$ cat src/rtl/pulse_meas.sv
// Two-channel pulse-width meter: measures high time per channel and queues {ch, width} records.
// Optional capture timestamps are enabled by defining PULSE_MEAS_TIMESTAMP_EN.
module pulse_meas #(
  parameter int unsigned CNT_W = 16,
  parameter int unsigned DEPTH = 4
) (
  input  logic             clk,
  input  logic             rst,
  input  logic [1:0]       din,
  output logic             rec_valid,
  input  logic             rec_ready,
  output logic             rec_ch,
  output logic [CNT_W-1:0] rec_width,
`ifdef PULSE_MEAS_TIMESTAMP_EN
  output logic [CNT_W-1:0] rec_ts,
`endif
  output logic             ovf,
  input  logic             clr_ovf
);

  localparam int unsigned AW = (DEPTH > 1) ? $clog2(DEPTH) : 1;
  localparam int unsigned CW = AW + 1;
  localparam logic [CNT_W-1:0] CNT_MAX = {CNT_W{1'b1}};

  typedef enum logic {
    IDLE = 1'b0,
    HIGH = 1'b1
  } state_t;

  state_t           state [2];
  logic [1:0]       d1;
  logic [1:0]       rise;
  logic [1:0]       fall;
  logic [1:0]       push;
  logic [CNT_W-1:0] cnt [2];

  logic [AW-1:0]    wr_ptr;
  logic [AW-1:0]    rd_ptr;
  logic [AW-1:0]    slot1;
  logic [CW-1:0]    count;
  logic [CW-1:0]    free;
  logic             pop;
  logic             acc0;
  logic             acc1;
  logic             drop;

  logic             mem_ch [DEPTH];
  logic [CNT_W-1:0] mem_w  [DEPTH];

  assign rise = din & ~d1;
  assign fall = ~din & d1;

  // Per-channel measurement FSM; a record is emitted on the falling edge.
  always_ff @(posedge clk) begin
    if (rst) begin
      d1 <= '0;
      for (int i = 0; i < 2; i++) begin
        state[i] <= IDLE;
        cnt[i]   <= '0;
      end
    end else begin
      d1 <= din;
      for (int i = 0; i < 2; i++) begin
        case (state[i])
          IDLE: begin
            if (rise[i]) begin
              state[i] <= HIGH;
              cnt[i]   <= CNT_W'(1);
            end
          end
          HIGH: begin
            if (fall[i]) begin
              state[i] <= IDLE;
            end else if (cnt[i] != CNT_MAX) begin
              cnt[i] <= cnt[i] + CNT_W'(1);
            end
          end
        endcase
      end
    end
  end

  always_comb begin
    for (int i = 0; i < 2; i++) begin
      push[i] = (state[i] == HIGH) && fall[i];
    end
  end

  // Space accounting includes this cycle's pop; ch0 takes the first free slot.
  assign pop   = rec_valid & rec_ready;
  assign free  = CW'(DEPTH) - count + CW'(pop);
  assign acc0  = push[0] & (free != '0);
  assign acc1  = push[1] & (push[0] ? (free >= CW'(2)) : (free != '0));
  assign drop  = (push[0] & ~acc0) | (push[1] & ~acc1);
  assign slot1 = acc0 ? wr_ptr + AW'(1) : wr_ptr;

  always_ff @(posedge clk) begin
    if (rst) begin
      wr_ptr <= '0;
      rd_ptr <= '0;
      count  <= '0;
      ovf    <= 1'b0;
    end else begin
      wr_ptr <= wr_ptr + AW'(acc0) + AW'(acc1);
      rd_ptr <= rd_ptr + AW'(pop);
      count  <= count + CW'(acc0) + CW'(acc1) - CW'(pop);
      if (drop) begin
        ovf <= 1'b1;
      end else if (clr_ovf) begin
        ovf <= 1'b0;
      end
    end
  end

  always_ff @(posedge clk) begin
    if (acc0) begin
      mem_ch[wr_ptr] <= 1'b0;
      mem_w[wr_ptr]  <= cnt[0];
    end
    if (acc1) begin
      mem_ch[slot1] <= 1'b1;
      mem_w[slot1]  <= cnt[1];
    end
  end

  assign rec_valid = (count != '0);
  assign rec_ch    = rec_valid & mem_ch[rd_ptr];
  assign rec_width = rec_valid ? mem_w[rd_ptr] : '0;

`ifdef PULSE_MEAS_TIMESTAMP_EN
  logic [CNT_W-1:0] ts_cnt;
  logic [CNT_W-1:0] ts_cap [2];
  logic [CNT_W-1:0] mem_ts [DEPTH];

  // Free-running cycle counter, sampled into the channel's capture register on rise.
  always_ff @(posedge clk) begin
    if (rst) begin
      ts_cnt <= '0;
      for (int i = 0; i < 2; i++) begin
        ts_cap[i] <= '0;
      end
    end else begin
      ts_cnt <= ts_cnt + CNT_W'(1);
      for (int i = 0; i < 2; i++) begin
        if (rise[i]) begin
          ts_cap[i] <= ts_cnt;
        end
      end
    end
  end

  always_ff @(posedge clk) begin
    if (acc0) begin
      mem_ts[wr_ptr] <= ts_cap[0];
    end
    if (acc1) begin
      mem_ts[slot1] <= ts_cap[1];
    end
  end

  assign rec_ts = rec_valid ? mem_ts[rd_ptr] : '0;
`endif

endmodule

$ cat config.mk
export PLATFORM = asap7
export DESIGN_NAME = pulse_meas
export DESIGN_NICKNAME = d
export VERILOG_FILES = /design/src/rtl/pulse_meas.sv
export SDC_FILE = /design/constraint.sdc
export NUM_CORES = 1
export LEC_CHECK = 0
export ABC_AREA = 1
export ABC_CLOCK_PERIOD_IN_PS = 360
export BUFFER_PORTS_ARGS = -buffer_cell BUFx2_ASAP7_75t_R
export CAP_MARGIN = 25
export CORE_UTILIZATION = 52
export CORNER = TC
export CTS_BUF_LIST = BUFx2_ASAP7_75t_R BUFx4_ASAP7_75t_R BUFx8_ASAP7_75t_R
export DETAILED_ROUTE_END_ITERATION = 10
export GPL_TIMING_DRIVEN = 0
export MAX_ROUTING_LAYER = M5
export PLACE_DENSITY = 0.74
export SYNTH_ARGS = -nofsm -noshare
export SYNTH_HDL_FRONTEND = slang
export SYNTH_SLANG_ARGS = --single-unit
$ cat constraint.sdc
# times in ps, capacitances in fF
create_clock -name clk -period 360 [get_ports clk]
set_input_delay 36 -clock clk [delete_from_list [all_inputs] [get_ports clk]]
set_output_delay 36 -clock clk [all_outputs]
set_load 1 [all_outputs]
==> flow_summary.yaml <==
outcome:
  outcome: "completed"
synth:
  syn_nets: 681
  synth_seq_area_share_pct: 36.6
  synth_cell_types: 30
  synth_commonest_cells: "DFFHQNx1 (112), OAI21x1 (82), AO21x1 (77)"
  yosysWarnings: 1
  netlist_instances: 672
  yosys.area.top_type: "DFFHQNx1"
  yosys_register_bits: 112
  async_flop_share_pct: 0
  synth_top_area_share_pct: 36.6
  syn_area_um2: 89.3
  synth_most_common_cell: "DFFHQNx1"
  avgSynthCellArea_um2: 0.133
  yosys_most_used_dff: "DFFHQNx1"
  synthTopCellsByArea: "DFFHQNx1 (37%), OAI21x1 (11%), OAI22x1 (8.3%)"
clock_tree:
  clk_latency_ps: 69
  cts.reportedPaths.clkPinSlew_ps: 32
  cts-root-buf: "BUFx4"
  clockBufferDepth: 2
  cts_made_buffers: 9
  tritoncts: "done"
  clock-sinks: 112
  htree_levels: 3
timing:
  finClkSkew_ps: 5.51
  grt_setup_unrepaired: "false"
  setup_viol_count_final: 0
  slew_headroom_pct: 74.6
  worst_pin_slew_ps: 81.3
  slew_violations: 0
  finalHoldViolCount: 0
  period_share_pct: 96.6
  min_period_ps: 348
  max_freq_mhz: 2880
power:
  power.total_mw: 1.01
  power.static_leakage_nw: 95.8
  vdd_ir_drop_max_uv: 3150
  power.density_nw_per_um2: 10400
route:
  drcViolationCount: 0
  routed_wl_um: 1990
  dr_total_vias: 6252
  wire_per_inst_um: 2.41
  drt-initial-drc-count: 101
  ant_nets: 0
  vias_per_cell: 7.58
  dr.pass1.iters: 5
finish:
  syn2layout_area_growth_pct: 8.88
  final_nets: 733
  layoutNonFillerInstCount: 825
  final_util_pct: 57.4
  antennaDiodeCount: 0
  final_layout_size_suffix_gt1_share_pct: 26.7
worst_hold_path:
  hp-class: "primary input to register"
floorplan:
  core_area_um2: 169
  die_w_um: 15.1
  die_y_um: 15.1
  start_util_pct: 52.7
  boundaryPins: 25
  rows: 48
  dieArea_um2: 228
flow_run:
  max-cap-violations: 0
global_routing:
  grt_pass1_wl_um: 3070
  grt_pass1_vias: 5884
  grt_max_degree: 18
  grt_overflow_total: 0
  grt_util_all_layers_pct: 14.0
setup_path:
  slowest_stage: "DFFHQNx2"
  path_cells: "NAND2x2 -> NOR2x2 -> AOI21x1 -> XOR2x1 -> NAND2x2 -> NOR2x2 -> BUFx4f -> AOI21x1 -> OAI21x1"
  endpoint_kind: "register"
  cp_max_fo: 10
  cp-start-kind: "register"
  critPathKind: "register to register"
  critical_path_required_ps: 415
  critPathMaxStageDelay_ps: 80
  cp.arrival_ps: 403
place:
  port_buffers: 24
  gp_congestion: 0.647
  dp.cells: 792
  dpl.hpwl_um: 1430
## final cells by class
cell class	count	area, µm²
repair buffers	41	3.21
flip-flops and latches	112	32.7
plain buffers	36	3.75
inverters	66	2.97
clock inverters	6	0.408
fillers	877	72.1
multi-input cells	458	50.3
well taps	96	2.80
clock buffers	10	1.09
## final timing paths
path              slack, ps         from           to  cells past startpoint
setup / recovery         12     count[1]  mem_w[0][8]                      9
hold / removal            3       din[0]        d1[0]                      3
setup reg to reg         12     count[1]  mem_w[0][8]                      9
hold reg to reg          49  mem_w[2][9]  mem_w[2][9]                      1
## flip-flops by register name, summed over array words and instances, names as in the netlist
| name | cells |
|---|---|
| wr_ptr | 2 |
| rd_ptr | 2 |
| state | 2 |
| ovf | 1 |
| count | 3 |
| cnt | 32 |
| mem_ch | 4 |
| mem_w | 64 |
| d1 | 2 |
## metal layers
layer  share of wire, %  up-vias  wire length [µm]  GRT usage, %
M3                   52      338              1030          23.0
M5                  2.2        0                44          2.58
M4                  7.8       52               155          1.75
M2                   38     3479               761          24.7
M1                    -     2383                 -             -
M6                    0        0                 0             -
M7                    0        -                 0             -
## report_power, final
group | internal, mW | switching, mW | leakage [nW]
logic | 0.162 | 0.184 | 69.5
clock network | 0.0604 | 0.123 | 1.72
registers | 0.444 | 0.0354 | 24.6
## critical path: cells and delay by family (launching register included)
| kind | cells | cell delay [ps] |
|---|---|---|
| DFF | 1 | 80 |
| buffers and inverters | 1 | 37 |
| and+or+nand+nor | 4 | 98 |
| xor gates and xnor gates | 1 | 43 |
| AOI/OAI and AO/OA | 3 | 68 |
## repair_timing
item / CTS / global route
resized for setup: 12 / 8
pin swaps: 5 / 1
hold buffers: 2 / 0
endpoints found under the hold margin: 2 / 0
setup buffers: 8 / 7
endpoints found under the setup margin: 57 / 61
## stage by stage
step / TNS [ps] / worst slack (ps) / hold slack [ps] / area [µm²]
floorplan: 0 / 1.87 / 44.0 / 89.3
global placement: -786 / -30.1 / 50.0 / 93.9
detailed placement: -822 / -31.5 / 50.7 / 93.9
CTS: 0 / 0.0968 / 2.02 / 96.4
global route: 0 / 0.0520 / 0.621 / 97.2
finish: 0 / 12.2 / 3.25 / 97.2
## cell usage in the layout (no fill, tap or decap)
| cell type | synthesis | routed |
|---|---|---|
| AOI21x1 | 59 | 59 |
| XNOR2x2 | 1 | 1 |
| OA21x2 | 5 | 5 |
| BUFx4f | 2 | 6 |
| BUFx6f | 4 | 5 |
| INVx2 | 3 | 10 |
| BUFx5 | 0 | 1 |
| FAx1 | 3 | 3 |
| XOR2x1 | 1 | 1 |
| DFFHQNx2 | 0 | 2 |
| DFFHQNx1 | 112 | 110 |
| AND4x1 | 2 | 2 |
| OR3x1 | 11 | 11 |
| INVx4 | 0 | 2 |
| NOR2x1 | 28 | 28 |
| OAI22x1 | 51 | 51 |
| NAND2x1 | 26 | 26 |
| BUFx8 | 0 | 1 |
| NAND3x1 | 7 | 7 |
| NOR3x1 | 1 | 1 |
| OR2x2 | 1 | 1 |
| XOR2x2 | 18 | 18 |
| AO22x1 | 2 | 2 |
| BUFx2 | 25 | 43 |
| BUFx3 | 3 | 20 |
| AND3x1 | 15 | 13 |
| NAND2x2 | 3 | 3 |
| OAI21x1 | 82 | 82 |
| AO21x1 | 77 | 77 |
| AND2x2 | 59 | 59 |
| BUFx4 | 0 | 9 |
| BUFx12f | 2 | 2 |
| NOR2x2 | 5 | 5 |
| INVx1 | 63 | 60 |
| AOI22x1 | 1 | 1 |
| AND3x2 | 0 | 2 |
## cells by family (layout without fill, tap and decap cells)
logic type | Yosys count | after routing | share of synthesized area, %
XOR/XNOR | 20 | 20 | 3.61
adder cells (fa/ha/maj) | 3 | 3 | 0.686
AO/OA/AOI/OAI | 277 | 277 | 35.3
AND/OR/NAND/NOR | 158 | 158 | 16.7
buffers and inverters | 102 | 159 | 7.12
flip-flops | 112 | 112 | 36.6
(Power assumes the default switching activity.)
